--- src/rtl/mcdf_arb_pkg.sv ---
// Shared types and helpers for the MCDF round-robin packet arbiter.
package mcdf_arb_pkg;

    typedef enum logic {
        IDLE = 1'b0,
        XFER = 1'b1
    } arb_state_e;

    localparam int MAX_BEATS = 32;

    // Beats per packet: 4 << sel for sel 0..3, saturating at MAX_BEATS.
    function automatic int pkglen_to_beats(input int unsigned sel);
        if (sel >= 4) begin
            return MAX_BEATS;
        end
        return 4 << sel;
    endfunction

    function automatic int idle_id(input int id_w);
        return (1 << id_w) - 1;
    endfunction

endpackage

--- src/rtl/mcdf_prio_rr_pick.sv ---
// Combinational winner selection: minimum priority value among requesters,
// ties broken by the first matching channel after the round-robin pointer.
module mcdf_prio_rr_pick
    import mcdf_arb_pkg::*;
#(
    parameter int NUM_CH = 3,
    parameter int PRIO_W = 2,
    parameter int ID_W   = 2
) (
    input  logic [NUM_CH-1:0]        req_i,
    input  logic [NUM_CH*PRIO_W-1:0] prio_i,
    input  logic [ID_W-1:0]          rr_ptr_i,
    output logic [ID_W-1:0]          winner_o,
    output logic                     any_req_o
);

    logic [PRIO_W-1:0] min_prio;
    logic              found;
    int                pos;

    always_comb begin
        min_prio  = '1;
        found     = 1'b0;
        pos       = 0;
        winner_o  = '0;
        any_req_o = |req_i;
        for (int k = 0; k < NUM_CH; k++) begin
            if (req_i[k] && (prio_i[k*PRIO_W +: PRIO_W] < min_prio)) begin
                min_prio = prio_i[k*PRIO_W +: PRIO_W];
            end
        end
        // Walk channels starting just after the pointer, wrapping modulo NUM_CH.
        for (int off = 1; off <= NUM_CH; off++) begin
            pos = (int'(rr_ptr_i) + off) % NUM_CH;
            for (int k = 0; k < NUM_CH; k++) begin
                if (!found && (k == pos) && req_i[k] &&
                    (prio_i[k*PRIO_W +: PRIO_W] == min_prio)) begin
                    winner_o = ID_W'(k);
                    found    = 1'b1;
                end
            end
        end
    end

endmodule

--- src/rtl/mcdf_rr_arbiter.sv ---
// N-channel packet arbiter: priority + round-robin grant held for one packet.
// Optional watchdog abort enabled with the ARB_TIMEOUT_EN macro.
module mcdf_rr_arbiter
    import mcdf_arb_pkg::*;
#(
    parameter int NUM_CH  = 3,
    parameter int DW      = 8,
    parameter int PRIO_W  = 2,
    parameter int LEN_W   = 3,
`ifdef ARB_TIMEOUT_EN
    parameter int TIMEOUT = 255,
`endif
    localparam int ID_W   = $clog2(NUM_CH + 1)
) (
    input  logic                     clk_i,
    input  logic                     rstn_i,
    input  logic [NUM_CH*PRIO_W-1:0] slv_prio_i,
    input  logic [NUM_CH*LEN_W-1:0]  slv_pkglen_i,
    input  logic [NUM_CH*DW-1:0]     slv_data_i,
    input  logic [NUM_CH-1:0]        slv_req_i,
    input  logic [NUM_CH-1:0]        slv_val_i,
    output logic [NUM_CH-1:0]        a2s_ack_o,
    input  logic                     f2a_id_req_i,
    input  logic                     f2a_ack_i,
    output logic                     a2f_val_o,
    output logic [ID_W-1:0]          a2f_id_o,
    output logic [DW-1:0]            a2f_data_o,
    output logic [LEN_W-1:0]         a2f_pkglen_sel_o,
`ifdef ARB_TIMEOUT_EN
    output logic [7:0]               a2f_timeout_o,
`endif
    output logic                     a2f_pkt_done_o
);

    localparam logic [ID_W-1:0] IDLE_ID = ID_W'(idle_id(ID_W));

    arb_state_e        state_q, state_d;
    logic [ID_W-1:0]   id_q, id_d;
    logic [ID_W-1:0]   rr_q, rr_d;
    logic [LEN_W-1:0]  pkglen_q, pkglen_d;
    logic [5:0]        cnt_q, cnt_d;
`ifdef ARB_TIMEOUT_EN
    logic [7:0]        wd_q, wd_d;
`endif

    logic [ID_W-1:0]   winner;
    logic              any_req;
    logic [LEN_W-1:0]  win_len;
    logic              gnt_val;
    logic [DW-1:0]     gnt_data;
    logic              beat;
    logic              last_beat;
    logic              done;
    logic              timeout_pulse;

    mcdf_prio_rr_pick #(
        .NUM_CH (NUM_CH),
        .PRIO_W (PRIO_W),
        .ID_W   (ID_W)
    ) u_pick (
        .req_i     (slv_req_i),
        .prio_i    (slv_prio_i),
        .rr_ptr_i  (rr_q),
        .winner_o  (winner),
        .any_req_o (any_req)
    );

    always_comb begin
        gnt_val  = 1'b0;
        gnt_data = '1;
        win_len  = '1;
        for (int k = 0; k < NUM_CH; k++) begin
            if (id_q == ID_W'(k)) begin
                gnt_val  = slv_val_i[k];
                gnt_data = slv_data_i[k*DW +: DW];
            end
            if (winner == ID_W'(k)) begin
                win_len = slv_pkglen_i[k*LEN_W +: LEN_W];
            end
        end
    end

    always_comb begin
        a2f_val_o  = 1'b0;
        a2f_data_o = '1;
        a2s_ack_o  = '0;
        if (state_q == XFER) begin
            a2f_val_o  = gnt_val;
            a2f_data_o = gnt_data;
            for (int k = 0; k < NUM_CH; k++) begin
                a2s_ack_o[k] = f2a_ack_i && (id_q == ID_W'(k));
            end
        end
    end

    assign beat      = (state_q == XFER) && f2a_ack_i && gnt_val;
    assign last_beat = beat && (cnt_q == 6'(pkglen_to_beats(32'(pkglen_q)) - 1));

    always_comb begin
        state_d       = state_q;
        id_d          = id_q;
        rr_d          = rr_q;
        pkglen_d      = pkglen_q;
        cnt_d         = cnt_q;
        done          = 1'b0;
        timeout_pulse = 1'b0;
`ifdef ARB_TIMEOUT_EN
        wd_d          = wd_q;
`endif
        case (state_q)
            IDLE: begin
                if (f2a_id_req_i && any_req) begin
                    state_d  = XFER;
                    id_d     = winner;
                    rr_d     = winner;
                    pkglen_d = win_len;
                    cnt_d    = '0;
`ifdef ARB_TIMEOUT_EN
                    wd_d     = '0;
`endif
                end
            end
            XFER: begin
                if (beat) begin
`ifdef ARB_TIMEOUT_EN
                    wd_d = '0;
`endif
                    if (last_beat) begin
                        done    = 1'b1;
                        cnt_d   = '0;
                        state_d = IDLE;
                        id_d    = IDLE_ID;
                    end else begin
                        cnt_d = cnt_q + 6'd1;
                    end
                end
`ifdef ARB_TIMEOUT_EN
                // A stalled packet is dropped without a done pulse.
                else if (wd_q == 8'(TIMEOUT)) begin
                    timeout_pulse = 1'b1;
                    cnt_d         = '0;
                    wd_d          = '0;
                    state_d       = IDLE;
                    id_d          = IDLE_ID;
                end else begin
                    wd_d = wd_q + 8'd1;
                end
`endif
            end
            default: begin
                state_d = IDLE;
                id_d    = IDLE_ID;
            end
        endcase
    end

    always_ff @(posedge clk_i) begin
        if (!rstn_i) begin
            state_q  <= IDLE;
            id_q     <= IDLE_ID;
            rr_q     <= ID_W'(NUM_CH - 1);
            pkglen_q <= '1;
            cnt_q    <= '0;
`ifdef ARB_TIMEOUT_EN
            wd_q     <= '0;
`endif
        end else begin
            state_q  <= state_d;
            id_q     <= id_d;
            rr_q     <= rr_d;
            pkglen_q <= pkglen_d;
            cnt_q    <= cnt_d;
`ifdef ARB_TIMEOUT_EN
            wd_q     <= wd_d;
`endif
        end
    end

    assign a2f_id_o         = id_q;
    assign a2f_pkglen_sel_o = pkglen_q;
    assign a2f_pkt_done_o   = done;
`ifdef ARB_TIMEOUT_EN
    assign a2f_timeout_o    = {7'd0, timeout_pulse};
`else
    logic unused_timeout;
    assign unused_timeout = timeout_pulse;
`endif

endmodule

--- config.mk ---
export PLATFORM = ihp-sg13g2
export DESIGN_NAME = mcdf_rr_arbiter
export DESIGN_NICKNAME = d
export VERILOG_FILES = /design/src/rtl/mcdf_arb_pkg.sv /design/src/rtl/mcdf_prio_rr_pick.sv /design/src/rtl/mcdf_rr_arbiter.sv
export SDC_FILE = /design/constraint.sdc
export NUM_CORES = 1
export LEC_CHECK = 0
export CAP_MARGIN = 20
export CORE_UTILIZATION = 55
export CTS_BUF_LIST = sg13g2_buf_8
export DETAILED_ROUTE_END_ITERATION = 12
export DONT_BUFFER_PORTS = 1
export GPL_TIMING_DRIVEN = 0
export PLACE_DENSITY = 0.82
export SYNTH_ARGS = -nofsm -noshare
export SYNTH_HDL_FRONTEND = slang
export SYNTH_HIERARCHICAL = 1
export SYNTH_SLANG_ARGS = --single-unit
--- constraint.sdc ---
create_clock -name clk_i -period 3 [get_ports clk_i]
set_clock_uncertainty 0.05 [all_clocks]
set_input_delay 0.15 -clock clk_i [delete_from_list [all_inputs] [get_ports clk_i]]
set_output_delay 0.15 -clock clk_i [all_outputs]
set_load 0.02 [all_outputs]
# [Word-level counts from Yosys, hierarchy flattened]
# Cells that the tools add are included.
# Widths: inputs -> output; s select.
[word_totals] reg_bits=14 inputBits=49 wordCells=138
[classes] n_addsub=5 n_div=3 magnitude_cmp=4 n_eq_ne=17 n_shift=1 n_mux=49 bitwise_logic=1 n_reduce_logical=53
[ops] op="$eq 2x32->1 const A" count=3
[ops] op="$eq 3x32->1 const A" count=3
[ops] op="$logic_not 32->1" count=3
[ops] op="$mod 32x3->32 const B" count=3
[ops] op="$logic_and 1x1->1" count=36
[ops] op="$mux 8" count=4
[ops] op="$mux 6" count=5
[ops] op="$mux 2" count=13
[ops] op="$mux 1" count=20
[ops] op="$mux 3" count=4
[ops] op="$pmux 6 s2" count=1
[ops] op="$logic_not 1->1" count=8
[ops] op="$add 2x2->3 const B" count=2
[ops] op="$add 6x1->6 const B" count=1
[ops] op="$eq 2x2->1" count=3
[ops] op="$eq 6x6->1" count=1
[ops] op="$shl 3x3->6 const A" count=1
[ops] op="$sub 6x2->6 const B" count=1
[ops] op="$eq 2x1->1 const B" count=2
[ops] op="$eq 2x2->1 const B" count=2
[ops] op="$logic_not 2->1" count=2
[ops] op="$lt 2x2->1" count=2
[ops] op="$ne 2x1->1 const B" count=2
[ops] op="$pmux 2 s2" count=1
[ops] op="other kinds (9)" count=10

# [Logic depth before layout (Yosys ltp)]
# Gate-level depths: netlist of the first run.
[depth] word_depth=56 depth_mapped=12 depth_no_buf=11

# [Hierarchy]
# Netlist of the first run, hierarchy kept.
[by_module_without_submodules] mod="mcdf_rr_arbiter" n_inst=1 cells_each=151 area_per_inst_um2=2019.4
[by_module_without_submodules] mod="mcdf_prio_rr_pick" n_inst=1 cells_each=39 area_per_inst_um2=389.9

# [Worst setup path after synthesis of the first run]
# Ideal clock, no wire load.
[synth_timing] kind="input to register" startpoint="in slv_req_i[0]" endpoint="reg pkglen_q[0] (netlist: a2f_pkglen_sel_o[0])" setup_ns=0.130 arrival_ns=1.201 required_time_ns=2.820 slack_ns=1.618 stages=12 path_cell_list="nor2b_2 -> a22oi_1 -> and3_2 -> a21oi_2 -> a22oi_1 -> a21o_1 -> buf_1 -> nor2b_1 -> a21oi_1 -> o21ai_1 -> nand2_1 -> nand3_1"
[synth_via] elab_chain_len=55 word_cells_on_any_way=70
[synth_rtl] element="from (decl)" line_no="mcdf_rr_arbiter.sv:20" text="input logic [NUM_CH-1:0] slv_req_i,"
[synth_rtl] element="$logic_and 1x1->1" line_no="mcdf_prio_rr_pick.sv:28" text="if (req_i[k] && (prio_i[k*PRIO_W +: PRIO_W] < min_prio)) begin"
[synth_rtl] element="$mux 2" line_no="mcdf_prio_rr_pick.sv:28"
[synth_rtl] element="$lt 2x2->1" line_no="mcdf_prio_rr_pick.sv:28"
[synth_rtl] element="$logic_and 1x1->1" line_no="mcdf_prio_rr_pick.sv:28"
[synth_rtl] element="$mux 2" line_no="mcdf_prio_rr_pick.sv:28"
[synth_rtl] element="$lt 2x2->1" line_no="mcdf_prio_rr_pick.sv:28"
[synth_rtl] element="$logic_and 1x1->1" line_no="mcdf_prio_rr_pick.sv:28"
[synth_rtl] element="$mux 2" line_no="mcdf_prio_rr_pick.sv:28"
[synth_rtl] element="[37 not listed]"
[synth_rtl] element="$mux 1" line_no="mcdf_prio_rr_pick.sv:36" text="if (!found && (k == pos) && req_i[k] &&"
[synth_rtl] element="$logic_not 1->1" line_no="mcdf_prio_rr_pick.sv:36"
[synth_rtl] element="$logic_and 1x1->1 (3 in a row)" line_no="mcdf_prio_rr_pick.sv:36"
[synth_rtl] element="$mux 2 (*)" line_no="mcdf_prio_rr_pick.sv:36"
[synth_rtl] element="named net winner[1]" line_no="mcdf_rr_arbiter.sv:46" text="logic [ID_W-1:0] winner;"
[synth_rtl] element="$logic_not 2->1" line_no="mcdf_rr_arbiter.sv:77" text="if (winner == ID_W'(k)) begin"
[synth_rtl] element="$mux 3 (2 in a row)" line_no="mcdf_rr_arbiter.sv:77"
[synth_rtl] element="$mux 3 (*)" line_no="mcdf_rr_arbiter.sv:77"
[synth_rtl] element="to (signal assigned)" line_no="mcdf_rr_arbiter.sv:171" text="pkglen_q <= pkglen_d;"
[synth_rtl] element="to (decl)" line_no="mcdf_rr_arbiter.sv:40" text="logic [LEN_W-1:0] pkglen_q, pkglen_d;"
# Mark *: on every way through the listed nets, which the timed path passes. The rest lies on a longest branch.
# A chain may end at the register's enable or synchronous reset.

# [Worst setup path after layout of the first run]
[layout_timing] startpoint="reg rr_q[1]" endpoint="reg pkglen_q[0] (netlist: a2f_pkglen_sel_o[0])"
[layout_via] elab_chain_len=50 word_cells_on_any_way=71
[layout_rtl] element="from (decl)" line_no="mcdf_rr_arbiter.sv:39" text="logic [ID_W-1:0] rr_q, rr_d;"
[layout_rtl] element="from (signal assigned)" line_no="mcdf_rr_arbiter.sv:161" text="rr_q <= ID_W'(NUM_CH - 1);"
[layout_rtl] element="from (signal assigned)" line_no="mcdf_rr_arbiter.sv:170" text="rr_q <= rr_d;"
[layout_rtl] element="$add 2x1->3" line_no="mcdf_prio_rr_pick.sv:34" text="pos = (int'(rr_ptr_i) + off) % NUM_CH;"
[layout_rtl] element="$mod 32x3->32" line_no="mcdf_prio_rr_pick.sv:34"
[layout_rtl] element="$logic_not 32->1" line_no="mcdf_prio_rr_pick.sv:36"
[layout_rtl] element="$logic_and 1x1->1 (2 in a row)" line_no="mcdf_prio_rr_pick.sv:36"
[layout_rtl] element="$mux 1" line_no="mcdf_prio_rr_pick.sv:36"
[layout_rtl] element="$logic_not 1->1" line_no="mcdf_prio_rr_pick.sv:36"
[layout_rtl] element="$logic_and 1x1->1 (3 in a row)" line_no="mcdf_prio_rr_pick.sv:36"
[layout_rtl] element="$mux 1" line_no="mcdf_prio_rr_pick.sv:36"
[layout_rtl] element="[29 not listed]"
[layout_rtl] element="$mux 1" line_no="mcdf_prio_rr_pick.sv:36"
[layout_rtl] element="$logic_not 1->1" line_no="mcdf_prio_rr_pick.sv:36"
[layout_rtl] element="$logic_and 1x1->1 (3 in a row)" line_no="mcdf_prio_rr_pick.sv:36"
[layout_rtl] element="$mux 2 (*)" line_no="mcdf_prio_rr_pick.sv:36"
[layout_rtl] element="named net winner[1]" line_no="mcdf_rr_arbiter.sv:46"
[layout_rtl] element="$logic_not 2->1" line_no="mcdf_rr_arbiter.sv:77"
[layout_rtl] element="$mux 3 (2 in a row)" line_no="mcdf_rr_arbiter.sv:77"
[layout_rtl] element="$mux 3 (*)" line_no="mcdf_rr_arbiter.sv:77"
# Marks and branches as above.

==> key figures, run 1 <==
Drt
  – 1st-pass router iterations: 4
  – Vias after detailed routing: 1370
  – WL/cell: 25.5 um
  – Initial detailed-routing violation count: 98
  – Metal3 WL: 2020 um
  – Antenna-violating nets left: 0
  – Final WL: 5400 um
  – Via-per-instance ratio: 6.46
  – DRC viols: 0
  – WL Metal4: 422 um
  – WL Metal2: 2960 um

Setup path
  – CP Data Required Time: 2.96 ns
  – Buf+Inv Stages, Crit Path: 2
  – Cell Chain, Critical Path: nand2b_1 -> nand2_1 -> nand3_1 -> a21oi_2 -> a22oi_1 -> a21o_1 -> buf_1 -> buf_1 -> nor2b_1 -> a21oi_1 -> o21ai_1 -> nand2_1 -> nand3_1
  – CP Launch Type: register
  – Critical path type: register to register
  – Crit path arrival time: 1.50 ns
  – Slowest CP cell: dfrbpq_1
  – Critical path's top delay family: simple AND/OR/NAND/NOR gates
  – Critical path endpoint category: register
  – Crit Path Max Fanout: 8
  – Max incr delay on CP: 0.19 ns

Timing
  – Slew Viols, Final: 0
  – Post-Route Setup TNS: 0 ns
  – Min Tclk post-route: 1.54 ns
  – Maximum operating frequency: 651 MHz
  – Pins over their fanout limit: 0
  – PnR worst setup slack: 1.46 ns
  – Final count of negative-setup-slack endpoints: 0
  – RSZ-0062 raised after global routing: no
  – Slew headroom: 0.866
  – Final Hold Fails: 0
  – Period utilization: 0.512
  – Worst-margin pin slew: 0.336 ns

Logic synthesis
  – Warnings, synthesis: 4
  – Area of the mapped netlist: 0.00241 mm^2
  – Area leader, netlist: dfrbpq_1
  – Avg Synthesized Cell Area: 12.7 um^2
  – Distinct cells, synth: 32
  – Area contributors post-synth: dfrbpq_1 (28%), o21ai_1 (10%), mux2_1 (9.0%), nand2_1 (6.0%), nor2_1 (6.0%)
  – Flip-flop and latch count after synthesis: 14
  – Mapped Cells: 190
  – Area share of the largest cell type after synthesis: 0.285
  – Sequential area share after synthesis: 0.285

Die
  – Die Area: 0.0102 mm^2
  – Top Ports: 67
  – Tapcells: 0
  – Starting Density: 0.570
  – DIE WIDTH: 101 um
  – Rows: 17
  – Die Ht: 101 um
  – Core area: 0.00423 mm^2

Placement
  – Gp weighted congestion: 0.602
  – Placed instance area: 0.00255 mm^2
  – IO Port Bufs: 0
  – Place WS: 1.38 ns
  – DP HPWL: 4580 um

Cells and area
  – Fillers: 238
  – Fin area: 0.00262 mm^2
  – Layout cell share with drive strength beyond 1: 0.0849
  – Multi-input combinational cell area: 0.00163 mm^2
  – P&R area growth vs syn: 8.66%
  – Nets: 263
  – # diodes: 0
  – FF+latch area: 686 um^2

Global routing
  – Initial antenna violation count: 0
  – First-pass GRT wire length: 8510 um
  – Metal3 Usage GRT: 0.0933
  – Metal2 Track Usage GR: 0.213
  – GRT overflow: 0
  – Global Route Usage Sum: 0.0727
  – Busiest grt layer: Metal2
  – Metal4 usage: 0.00236
  – Vias in the first global route: 1333
  – Pin count of the biggest net entering global routing: 9

Clock network
  – Latest clock arrival within the worst-skew pair: 0.13 ns
  – CTS buffer count: 3
  – Clock transition at the registers of the reported paths: 0.03 ns
  – Clock root buffer: buf_8
  – Post-CTS Repair Setup Buffers: 0
  – CTS tree: done
  – Largest buffer count on any clock path: 2
  – Sink Count: 14
  – CTS resizes: 0
  – CTS Hold Bufs: 0
  – CTS H-Tree Depth: 1

Outcome
  – Run status: complete, no violations

Pwr
  – PnR Total Power: 480 uW
  – Maximum vdd drop: 0.986 mV
  – Leakage: 0.111 uW
  – P per Cell Area: 183 mW/mm^2

Hold path
  – HP Class: primary input to register

Run
  – Max Cap Viol: 0
-- cells in the final DEF (no fill, tap or decap), types with 6 or more instances in the layout --
cell | Yosys | layout
nand3_1 | 8 | 8
and2_1 | 9 | 9
mux2_1 | 12 | 12
nand2_1 | 20 | 20
o21ai_1 | 27 | 27
a21oi_1 | 15 | 15
dfrbpq_1 | 14 | 14
nand2b_1 | 7 | 7
nor2b_1 | 8 | 8
inv_1 | 6 | 6
nor2_1 | 20 | 20
tiehi | 1 | 14
buf_1 | 4 | 10
-- Yosys cell counts --
master and number:
a21o_1 1, a21oi_1 15, a21oi_2 5, a22oi_1 4
and2_1 9, and3_1 1, and3_2 1, buf_1 4
buf_2 3, dfrbpq_1 14, inv_1 6, mux2_1 12
mux2_2 1, nand2_1 20, nand2b_1 7, nand3_1 8
nand3b_1 2, nand4_1 1, nor2_1 20, nor2_2 1
nor2b_1 8, nor2b_2 2, nor3_1 5, nor3_2 1
o21ai_1 27, or2_1 2, or3_1 5, or3_2 1
or4_1 1, tiehi 1, xnor2_1 1, xor2_1 1
-- worst paths after layout --
path / start / endpoint / slack, ns / cells past startpoint
min: rstn_i / a2f_pkglen_sel_o[0]$_SDFFE_PN1P_ / 0.12 / 2
min reg2reg: rr_q[0]$_SDFFE_PN0P_ / rr_q[0]$_SDFFE_PN0P_ / 0.27 / 2
max: rr_q[1]$_SDFFE_PN1P_ / a2f_pkglen_sel_o[0]$_SDFFE_PN1P_ / 1.46 / 13
max reg2reg: rr_q[1]$_SDFFE_PN1P_ / a2f_pkglen_sel_o[0]$_SDFFE_PN1P_ / 1.46 / 13
-- worst reg2reg max path: cells and delay by family (launching register included) --
kind	cells	stage delay [ns]
simple gates	6	0.51
compound gates	5	0.45
buf+inv	2	0.23
flops	1	0.19
-- registers in the layout (all words and copies together) (netlist names) --
signal	flops
state_q	1
a2f_id_o	2
rr_q	2
a2f_pkglen_sel_o	3
cnt_q	6
-- cell type report --
cell class,instances,area share
inverters,6,0.0125
plain buffers,7,0.0215
multi-input cells,162,0.622
flip-flops and latches,14,0.262
repair buffers,6,0.0166
clock buffers,3,0.0270
tie cells,14,0.0388
-- stage by stage --
step                      std cells   util  hold slack, ns
after floorplan                 203      -           0.234
after global placement          203  0.593           0.248
after detailed placement        209  0.603           0.256
after CTS                       212  0.620           0.123
after global routing            212  0.620           0.130
final                           212  0.620           0.124
-- cell families (layout without fill, tap and decap cells) --
group           Yosys count  count (layout)  share of synthesized area
flops                    14              14                      0.285
buf+inv                  13              22                     0.0369
other cells               1              14                    0.00301
simple gates             95              95                      0.353
mux                      13              13                     0.0987
xor+xnor                  2               2                     0.0120
compound gates           52              52                      0.212
-- routing by layer --
layer,share of wire,up-vias
Metal1,-,702
Metal3,0.37,77
Metal5,0.00019,-
Metal2,0.55,589
Metal4,0.078,2
-- where the power goes --
| group | internal, uW | total [uW] | switching [uW] |
|---|---|---|---|
| sequential | 257 | 268 | 10.2 |
| clock | 73.8 | 117 | 42.8 |
| combinational | 41.3 | 95.8 | 54.5 |
| total | 373 | 480 | 107 |
(Power assumes the default switching activity.)
==> run 2, diff against run 1 <==
PLACE_DENSITY = 0.85   (was 0.82)
clock period = 1.3 ns   (was 3 ns; I/O delays follow)
==> run 2 against run 1 <==
- the run now ends with negative setup slack unresolved
- first-iteration DRC count grew 8.2%
- non-clock buffer count grew 10
- clock power rose by 130%
- maximum frequency increased by 15%
- utilization up 3.0 points
- via count is 7.2% higher
- critical path type unchanged
- critical endpoint is now a2f_pkglen_sel_o[2]$_SDFFE_PN1P_
==> key figures, run 2 (synthesized netlist as in run 1, its figures left out) <==
Global routing
  – GRT overflow: 0
  – Global Route Usage Sum: 0.0756
  – Vias in the first global route: 1389
  – Pin count of the biggest net entering global routing: 10
  – First-pass GRT wire length: 8750 um
  – Initial antenna violation count: 0

Pwr
  – P per Cell Area: 414 mW/mm^2
  – Maximum vdd drop: 3.04 mV
  – Clock power share: 0.234
  – Leakage: 0.105 uW
  – Comb pwr share: 0.221
  – P_int: 881 uW
  – Switching power: 254 uW
  – PnR Total Power: 1140 uW
  – Sequential power share: 0.545
  – Switching power share of the total: 0.224

Timing
  – Final count of negative-setup-slack endpoints: 3
  – Min Tclk post-route: 1.34 ns
  – Pins over their fanout limit: 0
  – Post-Route Setup TNS: -0.0884 ns
  – Worst-margin pin slew: 0.330 ns
  – PnR worst setup slack: -0.0373 ns
  – Maximum operating frequency: 748 MHz
  – Slew headroom: 0.868
  – RSZ-0062 raised after global routing: yes
  – Slew Viols, Final: 0
  – Period utilization: 1.03
  – Final Hold Fails: 0

Setup path
  – Critical path type: register to register
  – Max incr delay on CP: 0.19 ns
  – Slowest CP cell: dfrbpq_2
  – CP Data Required Time: 1.26 ns
  – CP Launch Type: register
  – Crit path arrival time: 1.29 ns
  – Critical path endpoint category: register
  – Cell Chain, Critical Path: nand2b_1 -> nand2_1 -> nand3_1 -> a21oi_2 -> a22oi_1 -> a21o_1 -> buf_8 -> nor2b_2 -> a21oi_1 -> o21ai_1 -> nand2_1 -> nand3_1
  – Crit Path Max Fanout: 8

Cells and area
  – Fin area: 0.00275 mm^2
  – P&R area growth vs syn: 13.9%
  – Utilization after layout: 0.650
  – Fillers: 230
  – Layout cell share with drive strength beyond 1: 0.135
  – FF+latch area: 689 um^2
  – # diodes: 0
  – Reg with most FFs: cnt_q
  – Most common cell after layout, fill and taps aside: o21ai_1
  – Multi-input combinational cell area: 0.00165 mm^2
  – Commonest cells after routing, fill and taps aside: o21ai_1 (27), nand2_1 (20), nor2_1 (18)
  – Nets: 273
  – Max reg flops: 6

Die
  – Starting Density: 0.570
  – Die Ht: 101 um
  – Rows: 17
  – Core area: 0.00423 mm^2
  – Top Ports: 67
  – Die Area: 0.0102 mm^2
  – DIE WIDTH: 101 um
  – Tapcells: 0

Clock network
  – Latest clock arrival within the worst-skew pair: 0.13 ns
  – CTS tree: done
  – Clock root buffer: buf_8
  – CTS H-Tree Depth: 1
  – Sink Count: 14
  – CTS buffer count: 3
  – Largest buffer count on any clock path: 2
  – Clock transition at the registers of the reported paths: 0.03 ns

Run
  – Max Cap Viol: 0

Drt
  – WL Metal2: 3160 um
  – WL/cell: 25.7 um
  – Final WL: 5700 um
  – Initial detailed-routing violation count: 106
  – 1st-pass router iterations: 4
  – Antenna-violating nets left: 0
  – Vias after detailed routing: 1469
  – WL Metal4: 402 um
  – Via-per-instance ratio: 6.62
  – DRC viols: 0
  – Metal3 WL: 2140 um

Placement
  – DP HPWL: 4680 um
  – Placed instance area: 0.00254 mm^2
  – IO Port Bufs: 0
  – Gp weighted congestion: 0.582

Outcome
  – Failing checks: negative setup slack
  – Run status: finished, violations left

Hold path
  – HP Class: primary input to register
[run 2: metrics by stage]
step           worst slack, ns  instances  hold slack (ns)
3_3_place_gp           -0.0886        203            0.229
4_1_cts                -0.0258        217           0.0453
2_1_floorplan          0.00345        203            0.202
5_1_grt                 -0.149        222           0.0580
3_5_place_dp            -0.246        208            0.172
6_report               -0.0373        222           0.0478
[run 2: critical path, delay by kind of cell, from the launching register on]
| family | cells | cell delay [ns] |
|---|---|---|
| simple gates | 6 | 0.42 |
| buf+inv | 1 | 0.10 |
| flops | 1 | 0.19 |
| compound gates | 5 | 0.46 |
[run 2: routing by layer]
metal / share of wire / vias up / global-route usage
Metal1: - / 725 / -
Metal4: 0.070 / 2 / 0.00803
Metal2: 0.55 / 674 / 0.211
Metal3: 0.38 / 68 / 0.101
Metal5: 0.00070 / - / 0
[run 2: timing repair]
action / in CTS / in global routing
endpoints found under the hold margin: 0 / 0
setup buffers: 7 / 4
pin swaps: 10 / 9
resized for setup: 5 / 7
hold buffers: 0 / 0
endpoints found under the setup margin: 4 / 16
[run 2: area by class of cell]
type                       count  area share
buffer                         6      0.0178
clock buffer                   3      0.0258
tie                           14      0.0370
multi-input combinational    162       0.601
inverter                       6      0.0119
sequential                    14       0.251
timing repair buffer          17      0.0549
[run 2: power by group through the flow]
stage	Clock [uW]	Sequential (uW)	Combinational, uW
after CTS	271	619	233
after detailed placement	0	623	218
final	265	619	251
after global routing	286	621	276
after floorplan	0	618	180
after global placement	0	622	203
[run 2: final timing paths]
kind                                      startpoint  cells after the start                                to  slack [ns]
worst min register to register  rr_q[0]$_SDFFE_PN0P_                      2              rr_q[0]$_SDFFE_PN0P_        0.26
worst min-delay path                          rstn_i                      2  a2f_pkglen_sel_o[0]$_SDFFE_PN1P_        0.05
worst max-delay path            rr_q[0]$_SDFFE_PN0P_                     12  a2f_pkglen_sel_o[2]$_SDFFE_PN1P_       -0.04
worst max register to register  rr_q[0]$_SDFFE_PN0P_                     12  a2f_pkglen_sel_o[2]$_SDFFE_PN1P_       -0.04
